File: config.mk
export PLATFORM = asap7
export DESIGN_NAME = ntt_butterfly_flat
export DESIGN_NICKNAME = d
export VERILOG_FILES = /design/src/rtl/kyber_pkg.sv /design/src/rtl/ntt_butterfly_if.sv /design/src/rtl/barrett_reduce_pipe.sv /design/src/rtl/ntt_butterfly.sv /design/src/flat_wrapper.sv
export SDC_FILE = /design/constraint.sdc
export NUM_CORES = 1
export LEC_CHECK = 0
export ABC_AREA = 1
export BUFFER_PORTS_ARGS = -buffer_cell BUFx4_ASAP7_75t_R
export CAP_MARGIN = 20
export CORE_MARGIN = 3
export CORE_UTILIZATION = 35
export CORNER = TC
export DETAILED_ROUTE_END_ITERATION = 12
export GPL_ROUTABILITY_DRIVEN = 0
export MAX_ROUTING_LAYER = M5
export REMOVE_ABC_BUFFERS = 1
export SLEW_MARGIN = 0
export SYNTH_ARGS = -nofsm -noshare
export SYNTH_HDL_FRONTEND = slang
export SYNTH_HIERARCHICAL = 1
export SYNTH_MINIMUM_KEEP_SIZE = 0
export SYNTH_SLANG_ARGS = --single-unit
File: constraint.sdc
# times in ps, capacitances in fF
create_clock -name clk -period 880 [get_ports clk]
set_input_delay 176 -clock clk [delete_from_list [all_inputs] [get_ports clk]]
set_output_delay 176 -clock clk [all_outputs]
set_load 5 [all_outputs]
File: src/rtl/kyber_pkg.sv
// kyber_pkg
// Shared Kyber arithmetic constants, the butterfly mode type and the
// single-step modular add/sub helpers used around the multiplier.
// No ports; imported by the butterfly, its Barrett sub-module and the interface users.
package kyber_pkg;

  localparam int KYBER_Q   = 3329;
  localparam int COEF_W    = 12;
  localparam int BARRETT_M = 5039;   // floor(2^24 / 3329)
  localparam int BARRETT_K = 24;

  localparam int PROD_W = 2 * COEF_W;          // zeta * coefficient
  localparam int T1_W   = 37;                  // product * BARRETT_M
  localparam int RED_W  = 14;                  // Barrett remainder, < 3q

  typedef enum logic {
    BF_CT = 1'b0,
    BF_GS = 1'b1
  } bf_mode_e;

  localparam logic [COEF_W:0] Q_EXT = (COEF_W + 1)'(KYBER_Q);

  // (a + b) mod q for a, b in [0, q-1]: one conditional subtract.
  function automatic logic [COEF_W-1:0] mod_add(input logic [COEF_W-1:0] a,
                                                input logic [COEF_W-1:0] b);
    logic [COEF_W:0] s;
    s = {1'b0, a} + {1'b0, b};
    if (s >= Q_EXT) s = s - Q_EXT;
    return COEF_W'(s);
  endfunction

  // (a - b) mod q for a, b in [0, q-1]: the wrapped difference plus q
  // lands back in range when a < b.
  function automatic logic [COEF_W-1:0] mod_sub(input logic [COEF_W-1:0] a,
                                                input logic [COEF_W-1:0] b);
    logic [COEF_W:0] d;
    d = {1'b0, a} - {1'b0, b};
    if (a < b) d = d + Q_EXT;
    return COEF_W'(d);
  endfunction

endpackage

File: src/rtl/ntt_butterfly_if.sv
// ntt_butterfly_if
// Streaming input/output handshake bundle for the NTT butterfly.
//   in_valid/in_ready   : input pair handshake
//   mode, u, v, zeta    : operands captured with the input transfer
//   out_valid/out_ready : result handshake
//   out_u, out_v        : results
// Modports: master = producer/consumer side, slave = butterfly side.
interface ntt_butterfly_if #(
  parameter int W = 12
);
  logic         in_valid;
  logic         in_ready;
  logic         mode;
  logic [W-1:0] u;
  logic [W-1:0] v;
  logic [W-1:0] zeta;
  logic         out_valid;
  logic         out_ready;
  logic [W-1:0] out_u;
  logic [W-1:0] out_v;

  modport master (
    output in_valid, mode, u, v, zeta, out_ready,
    input  in_ready, out_valid, out_u, out_v
  );

  modport slave (
    input  in_valid, mode, u, v, zeta, out_ready,
    output in_ready, out_valid, out_u, out_v
  );
endinterface

File: src/rtl/barrett_reduce_pipe.sv
// barrett_reduce_pipe
// Three-stage Barrett reduction of a 24-bit product modulo 3329, carrying an
// opaque payload alongside. Fixed latency 3 under the shared enable.
//   clk, reset          : clock, async active-high reset
//   en                  : pipeline advance (all stages hold when low)
//   in_valid, p, in_pay : product to reduce and its sideband
//   out_valid, r, out_pay : reduced value in [0, q-1] and its sideband
//   busy                : any stage holds a valid item
module barrett_reduce_pipe
  import kyber_pkg::*;
#(
  parameter int PAY_W = 13
) (
  input  logic              clk,
  input  logic              reset,
  input  logic              en,
  input  logic              in_valid,
  input  logic [PROD_W-1:0] p,
  input  logic [PAY_W-1:0]  in_pay,
  output logic              out_valid,
  output logic [COEF_W-1:0] r,
  output logic [PAY_W-1:0]  out_pay,
  output logic              busy
);

  localparam logic [RED_W-1:0] RED_Q  = RED_W'(KYBER_Q);
  localparam logic [RED_W-1:0] RED_2Q = RED_W'(2 * KYBER_Q);

  logic              s3_valid, s4_valid, s5_valid;
  logic [T1_W-1:0]   s3_t1;
  logic [PROD_W-1:0] s3_p;
  logic [PAY_W-1:0]  s3_pay, s4_pay, s5_pay;
  logic [RED_W-1:0]  s4_r;
  logic [COEF_W-1:0] s5_r;

  logic [RED_W-1:0]  rem_c;
  logic [COEF_W-1:0] red_c;

  // Quotient estimate undershoots the true quotient by at most 2, so the
  // remainder fits below 3q and the low 14 bits of the difference suffice.
  always_comb begin
    logic [PROD_W-1:0] quot;
    quot  = PROD_W'(s3_t1 >> BARRETT_K);
    rem_c = RED_W'(s3_p - quot * PROD_W'(KYBER_Q));
  end

  always_comb begin
    if (s4_r >= RED_2Q)     red_c = COEF_W'(s4_r - RED_2Q);
    else if (s4_r >= RED_Q) red_c = COEF_W'(s4_r - RED_Q);
    else                    red_c = COEF_W'(s4_r);
  end

  always_ff @(posedge clk or posedge reset) begin
    if (reset) begin
      s3_valid <= 1'b0;
      s4_valid <= 1'b0;
      s5_valid <= 1'b0;
      s3_t1    <= '0;
      s3_p     <= '0;
      s3_pay   <= '0;
      s4_r     <= '0;
      s4_pay   <= '0;
      s5_r     <= '0;
      s5_pay   <= '0;
    end else if (en) begin
      s3_valid <= in_valid;
      s3_t1    <= T1_W'(p) * T1_W'(BARRETT_M);
      s3_p     <= p;
      s3_pay   <= in_pay;
      s4_valid <= s3_valid;
      s4_r     <= rem_c;
      s4_pay   <= s3_pay;
      s5_valid <= s4_valid;
      s5_r     <= red_c;
      s5_pay   <= s4_pay;
    end
  end

  assign out_valid = s5_valid;
  assign r         = s5_r;
  assign out_pay   = s5_pay;
  assign busy      = s3_valid | s4_valid | s5_valid;

endmodule

File: src/rtl/ntt_butterfly.sv
// ntt_butterfly
// Six-stage streaming Kyber butterfly over q = 3329. Forward mode (CT)
// computes (u + zeta*v, u - zeta*v); inverse mode (GS) computes
// (u + v, zeta*(u - v)), all mod q. One pair per cycle, in order.
//   clk, reset : clock, async active-high reset
//   bus        : ntt_butterfly_if slave (input/output handshakes and data)
//   busy       : any stage, including the output register, holds a valid item
module ntt_butterfly
  import kyber_pkg::*;
#(
  parameter int W = COEF_W,
  parameter int Q = KYBER_Q
) (
  input  logic                  clk,
  input  logic                  reset,
  ntt_butterfly_if.slave        bus,
  output logic                  busy
);

  if (W != COEF_W || Q != KYBER_Q) begin : g_param_check
    $error("ntt_butterfly supports only W = 12 and Q = 3329");
  end

  localparam int PAY_W = W + 1;

  logic en;
  logic out_valid_q;
  logic [W-1:0] out_u_q, out_v_q;

  // One enable for the whole pipe: bubbles advance so a stalled output is
  // the only thing that can stop the flow.
  assign en           = bus.out_ready | ~out_valid_q;
  assign bus.in_ready = en;

  // S1: pre-add/sub for GS, select multiplicand and pass-through operand.
  logic [W-1:0] sum_c, diff_c;
  always_comb begin
    sum_c  = mod_add(bus.u, bus.v);
    diff_c = mod_sub(bus.u, bus.v);
  end

  logic         s1_valid;
  logic [W-1:0] s1_zeta, s1_mult, s1_pass;
  bf_mode_e     s1_mode;

  always_ff @(posedge clk or posedge reset) begin
    if (reset) begin
      s1_valid <= 1'b0;
      s1_zeta  <= '0;
      s1_mult  <= '0;
      s1_pass  <= '0;
      s1_mode  <= BF_CT;
    end else if (en) begin
      s1_valid <= bus.in_valid;
      s1_zeta  <= bus.zeta;
      s1_mode  <= bf_mode_e'(bus.mode);
      s1_mult  <= bus.mode ? diff_c : bus.v;
      s1_pass  <= bus.mode ? sum_c  : bus.u;
    end
  end

  // S2: full 12x12 product.
  logic              s2_valid;
  logic [PROD_W-1:0] s2_p;
  logic [W-1:0]      s2_pass;
  bf_mode_e          s2_mode;

  always_ff @(posedge clk or posedge reset) begin
    if (reset) begin
      s2_valid <= 1'b0;
      s2_p     <= '0;
      s2_pass  <= '0;
      s2_mode  <= BF_CT;
    end else if (en) begin
      s2_valid <= s1_valid;
      s2_p     <= PROD_W'(s1_zeta) * PROD_W'(s1_mult);
      s2_pass  <= s1_pass;
      s2_mode  <= s1_mode;
    end
  end

  // S3..S5: Barrett reduction, mode and pass-through ride as payload.
  logic             b_valid, b_busy;
  logic [W-1:0]     b_r;
  logic [PAY_W-1:0] b_pay;
  logic [W-1:0]     b_pass;
  bf_mode_e         b_mode;

  barrett_reduce_pipe #(
    .PAY_W (PAY_W)
  ) u_barrett (
    .clk       (clk),
    .reset     (reset),
    .en        (en),
    .in_valid  (s2_valid),
    .p         (s2_p),
    .in_pay    ({s2_mode, s2_pass}),
    .out_valid (b_valid),
    .r         (b_r),
    .out_pay   (b_pay),
    .busy      (b_busy)
  );

  assign b_mode = bf_mode_e'(b_pay[W]);
  assign b_pass = b_pay[W-1:0];

  // S6: final add/sub for CT, straight pass for GS; this is the output register.
  always_ff @(posedge clk or posedge reset) begin
    if (reset) begin
      out_valid_q <= 1'b0;
      out_u_q     <= '0;
      out_v_q     <= '0;
    end else if (en) begin
      out_valid_q <= b_valid;
      if (b_valid) begin
        if (b_mode == BF_GS) begin
          out_u_q <= b_pass;
          out_v_q <= b_r;
        end else begin
          out_u_q <= mod_add(b_pass, b_r);
          out_v_q <= mod_sub(b_pass, b_r);
        end
      end
    end
  end

  assign bus.out_valid = out_valid_q;
  assign bus.out_u     = out_u_q;
  assign bus.out_v     = out_v_q;
  assign busy          = s1_valid | s2_valid | b_busy | out_valid_q;

endmodule

File: src/flat_wrapper.sv
// flat-port wrapper written by rule: the top's interface ports become plain ports
module ntt_butterfly_flat import kyber_pkg::*;
#(
  parameter int W = COEF_W,
  parameter int Q = KYBER_Q
)
  (clk, reset, busy, bus_in_valid, bus_mode, bus_u, bus_v, bus_zeta, bus_out_ready, bus_in_ready, bus_out_valid, bus_out_u, bus_out_v);
  ntt_butterfly_if #(.W(W)) bus_i ();
  input  logic clk;
  input  logic reset;
  output logic busy;
  input wire logic [$bits(bus_i.in_valid)-1:0] bus_in_valid;
  input wire logic [$bits(bus_i.mode)-1:0] bus_mode;
  input wire logic [$bits(bus_i.u)-1:0] bus_u;
  input wire logic [$bits(bus_i.v)-1:0] bus_v;
  input wire logic [$bits(bus_i.zeta)-1:0] bus_zeta;
  input wire logic [$bits(bus_i.out_ready)-1:0] bus_out_ready;
  output wire logic [$bits(bus_i.in_ready)-1:0] bus_in_ready;
  output wire logic [$bits(bus_i.out_valid)-1:0] bus_out_valid;
  output wire logic [$bits(bus_i.out_u)-1:0] bus_out_u;
  output wire logic [$bits(bus_i.out_v)-1:0] bus_out_v;
  assign bus_i.in_valid = bus_in_valid;
  assign bus_i.mode = bus_mode;
  assign bus_i.u = bus_u;
  assign bus_i.v = bus_v;
  assign bus_i.zeta = bus_zeta;
  assign bus_i.out_ready = bus_out_ready;
  assign bus_in_ready = bus_i.in_ready;
  assign bus_out_valid = bus_i.out_valid;
  assign bus_out_u = bus_i.out_u;
  assign bus_out_v = bus_i.out_v;
  ntt_butterfly #(.W(W), .Q(Q)) u_core (.clk(clk), .reset(reset), .bus(bus_i), .busy(busy));
endmodule
==> run summary, run 1 <==
DP HPWL - 5361 um
Fin worst setup slack - 53.79 ps
CP Capture Type - register
Syn Inst Count - 2850
Chip Width - 37.15 um
M3 WL - 3224 um
Type of origin of the critical path - register
Worst path most repeated cell - INVx1
CP max FO - 7
Wire length on M4 - 420 um
Worst min path class - reg -> reg
Top-count cell post-synth - INVx1
Run status - finished clean
Rel. slew slack - 10.27%
Fin util - 38.50%
I/O Buffers - 67
Yosys top cell area share - 21.87%
CP delay by family, top - adder cells
Pin count of the biggest net entering global routing - 129
CTS Hold Buffers Added - 0
Final hold vios - 0
Max-slew violation count - 0
Post-CTS Repair Setup Buffers - 0
WL final - 6323 um
Asr flop ratio synth - 100.0%
Setup CP Type - reg -> reg
Avg Inst Size Synth - 0.1192 sq um
CTS root buffer - BUFx8
Period utilisation layout - 93.89%
Bufs on Longest Clock Path - 2
Flops & latches, synth - 196
Reg clk slew, reported paths - 15 ps
Final ANT Viol Nets - 0
DP Area - 361.1 sq um
Number of max-cap violations - 0
Synthesis Warnings - 34
Slowest cell on crit path - FAx1
Total grt overflow - 0
Most frequent cells after synthesis - 652 x INVx1, 366 x NOR2x1, 252 x FAx1, 228 x AO21x1, 196 x DFFASRHQNx1
I/O pin count - 68
Fraction of layout cells with a size suffix above 1 - 22.59%
Pre-CTS WS - 59.54 ps
Max incr delay on CP - 121 ps
Total track usage - 7.376%
Cell Area, Synth - 339.7 sq um
Final-report setup violation count - 0
DIE AREA - 0.001380 sq mm
Unique masters post-synth - 48
Synth Flop Type - DFFASRHQNx1
RSZ-0062 raised after global routing - false
Fin nets - 3389
Yosys top cell by area - DFFASRHQNx1
Core area - 957.4 sq um
Non-filler cells, final - 3394
First-pass GRT wire length - 10440 um
Worst path cell trace - INVx1, INVx1, FAx1, FAx1, INVx1, FAx1, INVx1, FAx1, INVx1, FAx1, AND2x2, INVx1, AND3x1, INVx1, OR3x1, NOR2x1, AOI211x1, AOI21x1, INVx1, NAND2x1, XNOR2x2, AOI21x1
Final Skew - 9.308 ps
Slew @ Worst Pin - 287.1 ps
Vias per Instance - 6.315
DR iter-0 viols - 510
Vias in the first global route - 20350
Drt first pass iters - 4
Cts repair resizes - 0
Critical Path AT - 880 ps
Area Overhead vs Synth - 8.507%
Die H - 37.15 um
Vias - 21430
Crit path buf inv count - 8
Post-route DRC - 0
WP data required - 934 ps
Starting Density - 35.48%
Average wire per standard cell - 1.863 um
Seq/Total Area, Yosys - 21.87%
Placed cells - 3363
Clk Latency, worst-skew pair - 87 ps
Fmax - 1210 MHz
Design area - 368.6 sq um
Wire length on M2 - 2613 um
CTS buffer count - 17
Crit path time final - 826.2 ps
CTS H-tree depth - 4
Clock sink count - 196
Inserted Diodes - 0
Rows - 114
Top post-synthesis cells by area - DFFASRHQNx1 22%, FAx1 15%, NOR2x1 9.4%
CTS tree - built
[flip-flops by register name, indices dropped and copies added (netlist names), 13 cells and up]
name,flops
u_core/s2_p,24
u_core/u_barrett/out_pay,13
u_core/u_barrett/s3_pay,13
u_core/u_barrett/s3_p,13
u_core/u_barrett/s4_pay,13
u_core/u_barrett/s4_r,14
u_core/u_barrett/s3_t1,14
[worst paths after layout]
| path | start | end | slack (ps) | cells past startpoint |
|---|---|---|---|---|
| setup / recovery | u_core/s2_p[14]$_DFFE_PP0P_ | u_core/u_barrett/s3_t1[29]$_DFFE_PP0P_ | 54 | 22 |
| setup reg to reg | u_core/s2_p[14]$_DFFE_PP0P_ | u_core/u_barrett/s3_t1[29]$_DFFE_PP0P_ | 54 | 22 |
| hold / removal | u_core/bus.out_u[9]$_DFFE_PP0P_ | u_core/bus.out_u[9]$_DFFE_PP0P_ | 56 | 1 |
| max in group asynchronous | reset | u_core/s1_zeta[7]$_DFFE_PP0P_ | 580 | 3 |
| hold reg to reg | u_core/bus.out_u[9]$_DFFE_PP0P_ | u_core/bus.out_u[9]$_DFFE_PP0P_ | 56 | 1 |
| min in group asynchronous | reset | u_core/u_barrett/out_pay[1]$_DFFE_PP0P_ | 121 | 2 |
[cell type report]
cell class	instances	area, sq um
Fill cell	4808	588.8
Multi-Input combinational cell	1903	229.1
Sequential cell	196	74.30
Inverter	664	29.38
Timing Repair Buffer	118	11.42
Tie cell	196	8.573
Tap cell	286	8.340
Clock buffer	18	5.511
Clock inverter	13	2.027
[cell families (layout without fill, tap and decap cells)]
| family | count (synthesis) | after routing | share of synthesized area [%] |
|---|---|---|---|
| and+or+nand+nor | 840 | 840 | 22.83 |
| buffers and inverters | 749 | 813 | 10.67 |
| AOI/OAI and AO/OA | 548 | 548 | 17.11 |
| adders and majority gates | 264 | 264 | 15.61 |
| xor gates and xnor gates | 251 | 251 | 11.88 |
| DFF | 196 | 196 | 21.87 |
| other | 2 | 196 | 0.02575 |
[stage by stage]
step,TNS (ps),hold slack (ps)
6_report,0,55.68
5_1_grt,0,57.45
4_1_cts,0,56.38
3_5_place_dp,0,56.81
3_3_place_gp,0,56.45
2_1_floorplan,-72103,54.66
[cell usage in the layout (no fill, tap or decap), types with 51 or more instances in the layout]
master / instances
XOR2x2: 175
AND2x2: 179
DFFASRHQNx1: 196
NOR2x1: 366
OAI21x1: 108
BUFx4: 67
TIEHIx1: 196
INVx1: 648
AO21x1: 228
NAND2x1: 146
FAx1: 252
AND3x1: 51
XNOR2x2: 68
AOI21x1: 90
[routing by layer]
layer / track usage (%) / share of wire, % / vias to the layer above
M1: - / - / 8373
M2: 13.61 / 41 / 12280
M3: 11.63 / 51 / 724
M4: 1.392 / 6.6 / 55
M5: 0.7811 / 1.0 / 0
M6: - / 0 / 0
M7: - / 0 / -
Power of run 1 is not shown: default switching activity piles up to over one toggle a cycle in this logic, so the estimate is an artifact.
==> run 2, diff against run 1 <==
==> constraint.sdc (replaced) <==
# times in ps, capacitances in fF
create_clock -name clk -period 880 [get_ports clk]
set_input_delay 176 -clock clk [delete_from_list [all_inputs] [get_ports clk]]
set_output_delay 176 -clock clk [all_outputs]
set_load 0.5 [all_outputs]
==> run 2 against run 1 <==
Against the previous run: flip-flop and latch count unchanged; first-iteration DRC count decreased by 9.2%; clock-buffer cell count is 3 higher; critical endpoint unchanged.
==> run summary, run 2 (synthesis results as in run 1) <==
Run status - finished clean
Max incr delay on CP - 106 ps (-15 ps)
CTS root buffer - BUFx8
Worst min path class - reg -> reg
DIE AREA - 0.001380 sq mm (unchanged)
Clk Latency, worst-skew pair - 88 ps (about the same)
Vias - 21430 (-0.037%)
Final hold vios - 0 (unchanged)
Slew @ Worst Pin - 225.4 ps (-61.75 ps)
Final Skew - 10.75 ps (+1.442 ps)
Largest register by flop count - u_core/s2_p
Post-CTS Repair Setup Buffers - 0 (unchanged)
I/O pin count - 68 (unchanged)
First element of the critical path - u_core/s2_p[14]$_DFFE_PP0P_
Average wire per standard cell - 1.866 um (+0.17%)
DP HPWL - 5349 um (-0.23%)
Crit Reg-Reg Startpoint - u_core/s2_p[14]$_DFFE_PP0P_
Slowest cell on crit path - FAx1
Max-slew violation count - 0 (unchanged)
Most frequent cells in the layout - 648 x INVx1, 366 x NOR2x1, 252 x FAx1
Period utilisation layout - 93.44% (-0.45 points)
Reg clk slew, reported paths - 15 ps (about the same)
Cts repair resizes - 0 (unchanged)
Critical Path AT - 878 ps (-2 ps)
CP delay by family, top - adder cells
I/O Buffers - 67 (unchanged)
Crit path time final - 822.3 ps (-3.960 ps)
Inserted Diodes - 0 (unchanged)
Pin count of the biggest net entering global routing - 129 (unchanged)
Total track usage - 7.406% (+0.030 points)
Setup CP Type - reg -> reg
Commonest non-fill, non-tap cell in the layout - INVx1
CTS buffer count - 17 (unchanged)
Clock sink count - 196 (unchanged)
Vias in the first global route - 20750 (+2.0%)
First-pass GRT wire length - 10480 um (+0.39%)
WL final - 6334 um (+0.17%)
Total grt overflow - 0 (unchanged)
DR iter-0 viols - 463 (-9.2%)
Number of max-cap violations - 0 (unchanged)
Rel. slew slack - 29.57% (+19 points)
Rows - 114 (unchanged)
WP data required - 935 ps (+2 ps)
Die H - 37.15 um (unchanged)
Starting Density - 35.48% (unchanged)
Worst path cell trace - INVx1, INVx1, FAx1, FAx1, INVx1, FAx1, INVx1, FAx1, INVx1, FAx1, AND2x2, INVx1, AND3x1, INVx1, OR3x1, NOR2x1, AOI211x1, AOI21x1, INVx1, NAND2x1, XNOR2x2, AOI21x1
Fraction of layout cells with a size suffix above 1 - 22.59% (unchanged)
Worst path most repeated cell - INVx1
Fillers - 4752 (-1.2%)
Core area - 957.4 sq um (unchanged)
Bufs on Longest Clock Path - 2 (unchanged)
Crit path buf inv count - 8 (unchanged)
Vias per Instance - 6.313 (about the same)
Final ANT Viol Nets - 0 (unchanged)
Setup TNS - 0 ps (unchanged)
Area Overhead vs Synth - 8.756%
Chip Width - 37.15 um (unchanged)
Drt first pass iters - 4 (unchanged)
Fin nets - 3388 (-0.030%)
CTS H-tree depth - 4 (unchanged)
Post-route DRC - 0 (unchanged)
Largest regs - u_core/s2_p: 24 flops, u_core/u_barrett/s3_t1: 14 flops, u_core/u_barrett/s4_r: 14 flops
CP Capture Type - register
CP max FO - 7 (unchanged)
Worst hold start - u_core/bus.out_u[9]$_DFFE_PP0P_
Fmax - 1216 MHz (+0.48%)
Final-report setup violation count - 0 (unchanged)
RSZ-0062 raised after global routing - false
CTS Hold Buffers Added - 0 (unchanged)
CTS tree - built
Number of flip-flops in the largest register - 24 (unchanged)
Type of origin of the critical path - register
[run 2: worst paths after layout]
check	end	slack [ps]	cells past startpoint
worst max-delay path	u_core/u_barrett/s3_t1[29]$_DFFE_PP0P_	58	22
max in group asynchronous	u_core/s1_zeta[10]$_DFFE_PP0P_	583	3
worst min-delay path	u_core/bus.out_u[9]$_DFFE_PP0P_	56	1
worst min register to register	u_core/bus.out_u[9]$_DFFE_PP0P_	56	1
worst max register to register	u_core/u_barrett/s3_t1[29]$_DFFE_PP0P_	58	22
min in group asynchronous	u_core/u_barrett/out_pay[1]$_DFFE_PP0P_	122	2
[run 2: area by class of cell]
class | instances | area (sq um) | share of cell area [%]
timing repair buffer | 117 | 11.39 | 3.082
inverter | 664 | 29.38 | 7.952
sequential | 196 | 74.30 | 20.11
tap | 286 | 8.340 | 2.257
clock inverter | 11 | 2.318 | 0.6275
tie | 196 | 8.573 | 2.321
multi-input combinational | 1903 | 229.1 | 62.00
clock buffer | 21 | 6.094 | 1.650
[run 2: worst reg2reg max path: cells and delay by family (launching register included)]
kind,cells,stage delay (ps)
adders and majority gates,5,318
xor gates and xnor gates,1,37
DFF,1,55
AOI/OAI and AO/OA,3,66
and+or+nand+nor,5,133
buffers and inverters,8,185
[run 2: metal layers]
metal / wire, um / up-vias / GRT usage [%]
M5: 56 / 0 / 0.6937
M4: 436 / 59 / 1.539
M7: 0 / - / -
M3: 3259 / 724 / 11.87
M1: - / 8365 / -
M2: 2582 / 12280 / 13.39
M6: 0 / 0 / -
[run 2: through the flow]
step           std cells  cell area [sq um]  worst slack (ps)  util (%)  hold WS [ps]
5_1_grt             3394              369.4             14.70     38.59         57.23
6_report            3394              369.4             57.75     38.59         55.68
4_1_cts             3394              369.4             53.92     38.59         56.39
2_1_floorplan       2959              341.2            -909.0         -         54.66
3_5_place_dp        3362              361.0             61.37     37.71         56.81
3_3_place_gp        3362              361.0             71.44     37.71         56.44
Power of run 2 is left out for the same reason.
==> run 3, diff against run 2 <==
- HOLD_SLACK_MARGIN: unset -> 15.0
- PLACE_DENSITY_LB_ADDON: unset -> 0.15
==> run 3 against run 2 <==
Against the previous run: clock-buffer cell count decreased by 2; register-to-register slack about the same; cell area increased by 0.14%; wire length increased by 7.6%; highest routed layer unchanged.
==> run summary, run 3 (synthesis results as in run 1) <==
WP data required - 942 ps (+7 ps)
CP Capture Type - register
Fraction of layout cells with a size suffix above 1 - 22.69% (+0.10 points)
Clock sink count - 196 (unchanged)
Max incr delay on CP - 89 ps (-17 ps)
CTS buffer count - 17 (unchanged)
Core area - 957.4 sq um (unchanged)
Die H - 37.15 um (unchanged)
Largest regs - u_core/s2_p: 24 flops, u_core/u_barrett/s3_t1: 14 flops, u_core/u_barrett/s4_r: 14 flops
Post-CTS Repair Setup Buffers - 0 (unchanged)
Most frequent cells in the layout - 648 x INVx1, 366 x NOR2x1, 252 x FAx1
Register area - 74.30 sq um (unchanged)
Inserted Diodes - 0 (unchanged)
Rel. slew slack - 12.65% (-17 points)
Total track usage - 7.906% (+0.50 points)
Rows - 114 (unchanged)
Average wire per standard cell - 2.006 um (+7.5%)
Type of origin of the critical path - register
Setup CP Type - reg -> reg
First-pass GRT wire length - 11130 um (+6.2%)
Final Skew - 11.82 ps (+1.070 ps)
Area taken by multi-input logic gates - 229.1 sq um (unchanged)
CP max FO - 7 (unchanged)
Vias in the first global route - 21400 (+3.1%)
Fin util - 38.64% (+0.053 points)
CTS H-tree depth - 4 (unchanged)
Crit path time final - 821.4 ps (-0.8319 ps)
Worst path most repeated cell - INVx1
Clk Latency, worst-skew pair - 92 ps (+4 ps)
Area Overhead vs Synth - 8.906%
Fmax - 1217 MHz (+0.10%)
Final hold vios - 0 (unchanged)
Post-route DRC - 0 (unchanged)
CTS root buffer - BUFx8
DP HPWL - 5715 um (+6.9%)
DIE AREA - 0.001380 sq mm (unchanged)
WL final - 6817 um (+7.6%)
Final ANT Viol Nets - 0 (unchanged)
Number of flip-flops in the largest register - 24 (unchanged)
Starting Density - 35.48% (unchanged)
Fin nets - 3392 (+0.12%)
Worst min path class - reg -> reg
Placed cells - 3364 (+0.059%)
Fillers - 4874 (+2.6%)
I/O pin count - 68 (unchanged)
Pin count of the biggest net entering global routing - 130 (+0.78%)
Slowest cell on crit path - FAx1
Slew @ Worst Pin - 279.5 ps (+54.14 ps)
Final-report setup violation count - 0 (unchanged)
Largest register by flop count - u_core/s2_p
Number of max-cap violations - 0 (unchanged)
Commonest non-fill, non-tap cell in the layout - INVx1
Critical Path AT - 883 ps (+6 ps)
Chip Width - 37.15 um (unchanged)
Run status - finished clean
CTS tree - built
CTS Hold Buffers Added - 0 (unchanged)
Vias - 21830 (+1.9%)
Worst path cell trace - INVx1, INVx2, FAx1, INVx1, FAx1, FAx1, INVx1, FAx1, INVx1, FAx1, AND2x2, NOR2x1, AND2x2, INVx1, OR3x1, NOR2x1, AOI211x1, AOI21x1, INVx1, NAND2x1, XNOR2x2, AOI21x1
Vias per Instance - 6.425 (+1.8%)
Period utilisation layout - 93.34% (-0.095 points)
Total grt overflow - 0 (unchanged)
Non-filler cells, final - 3398 (+0.12%)
Cts repair resizes - 0 (unchanged)
I/O Buffers - 67 (unchanged)
Reg clk slew, reported paths - 16 ps (about the same)
Max-slew violation count - 0 (unchanged)
Crit path buf inv count - 7 (-1)
RSZ-0062 raised after global routing - false
DR iter-0 viols - 522 (+13%)
Bufs on Longest Clock Path - 2 (unchanged)
Drt first pass iters - 4 (unchanged)
CP delay by family, top - adder cells
run 3: worst paths after layout:
path,startpoint,to,slack [ps],depth (start not counted)
setup reg to reg,u_core/s2_p[20]$_DFFE_PP0P_,u_core/u_barrett/s3_t1[29]$_DFFE_PP0P_,59,22
max in group asynchronous,reset,u_core/u_barrett/r[2]$_DFFE_PP0P_,598,3
hold reg to reg,u_core/s2_p[2]$_DFFE_PP0P_,u_core/s2_p[2]$_DFFE_PP0P_,56,1
hold / removal,u_core/s2_p[2]$_DFFE_PP0P_,u_core/s2_p[2]$_DFFE_PP0P_,56,1
setup / recovery,u_core/s2_p[20]$_DFFE_PP0P_,u_core/u_barrett/s3_t1[29]$_DFFE_PP0P_,59,22
min in group asynchronous,reset,u_core/s2_pass[2]$_DFFE_PP0P_,115,2
run 3: cell type report:
type	instances	area share (%)
Multi-Input combinational cell	1903	61.91
Tie cell	196	2.317
Clock buffer	19	1.509
Clock inverter	13	0.6818
Tap cell	286	2.254
Timing Repair Buffer	121	3.299
Sequential cell	196	20.08
Inverter	664	7.941
run 3: stage by stage:
step / worst slack [ps] / hold WS [ps] / TNS, ps / cell area (sq um)
2_1_floorplan: -909.0 / 54.66 / -68893 / 341.2
3_3_place_gp: 70.73 / 56.56 / 0 / 361.2
6_report: 58.58 / 55.95 / 0 / 370.0
5_1_grt: 17.43 / 58.34 / 0 / 370.0
3_5_place_dp: 56.39 / 57.10 / 0 / 361.2
4_1_cts: 51.93 / 56.67 / 0 / 369.3
run 3: metal layers:
| metal | track usage [%] | vias to the layer above | routed length [um] | share of wire (%) |
|---|---|---|---|---|
| M1 | - | 8377 | - | - |
| M2 | 13.84 | 12750 | 2798 | 41 |
| M3 | 13.28 | 653 | 3616 | 53 |
| M4 | 1.271 | 56 | 331 | 4.9 |
| M5 | 0.8093 | 0 | 70 | 1.0 |
| M6 | - | 0 | 0 | 0 |
| M7 | - | - | 0 | 0 |
Power of run 3 is left out for the same reason.
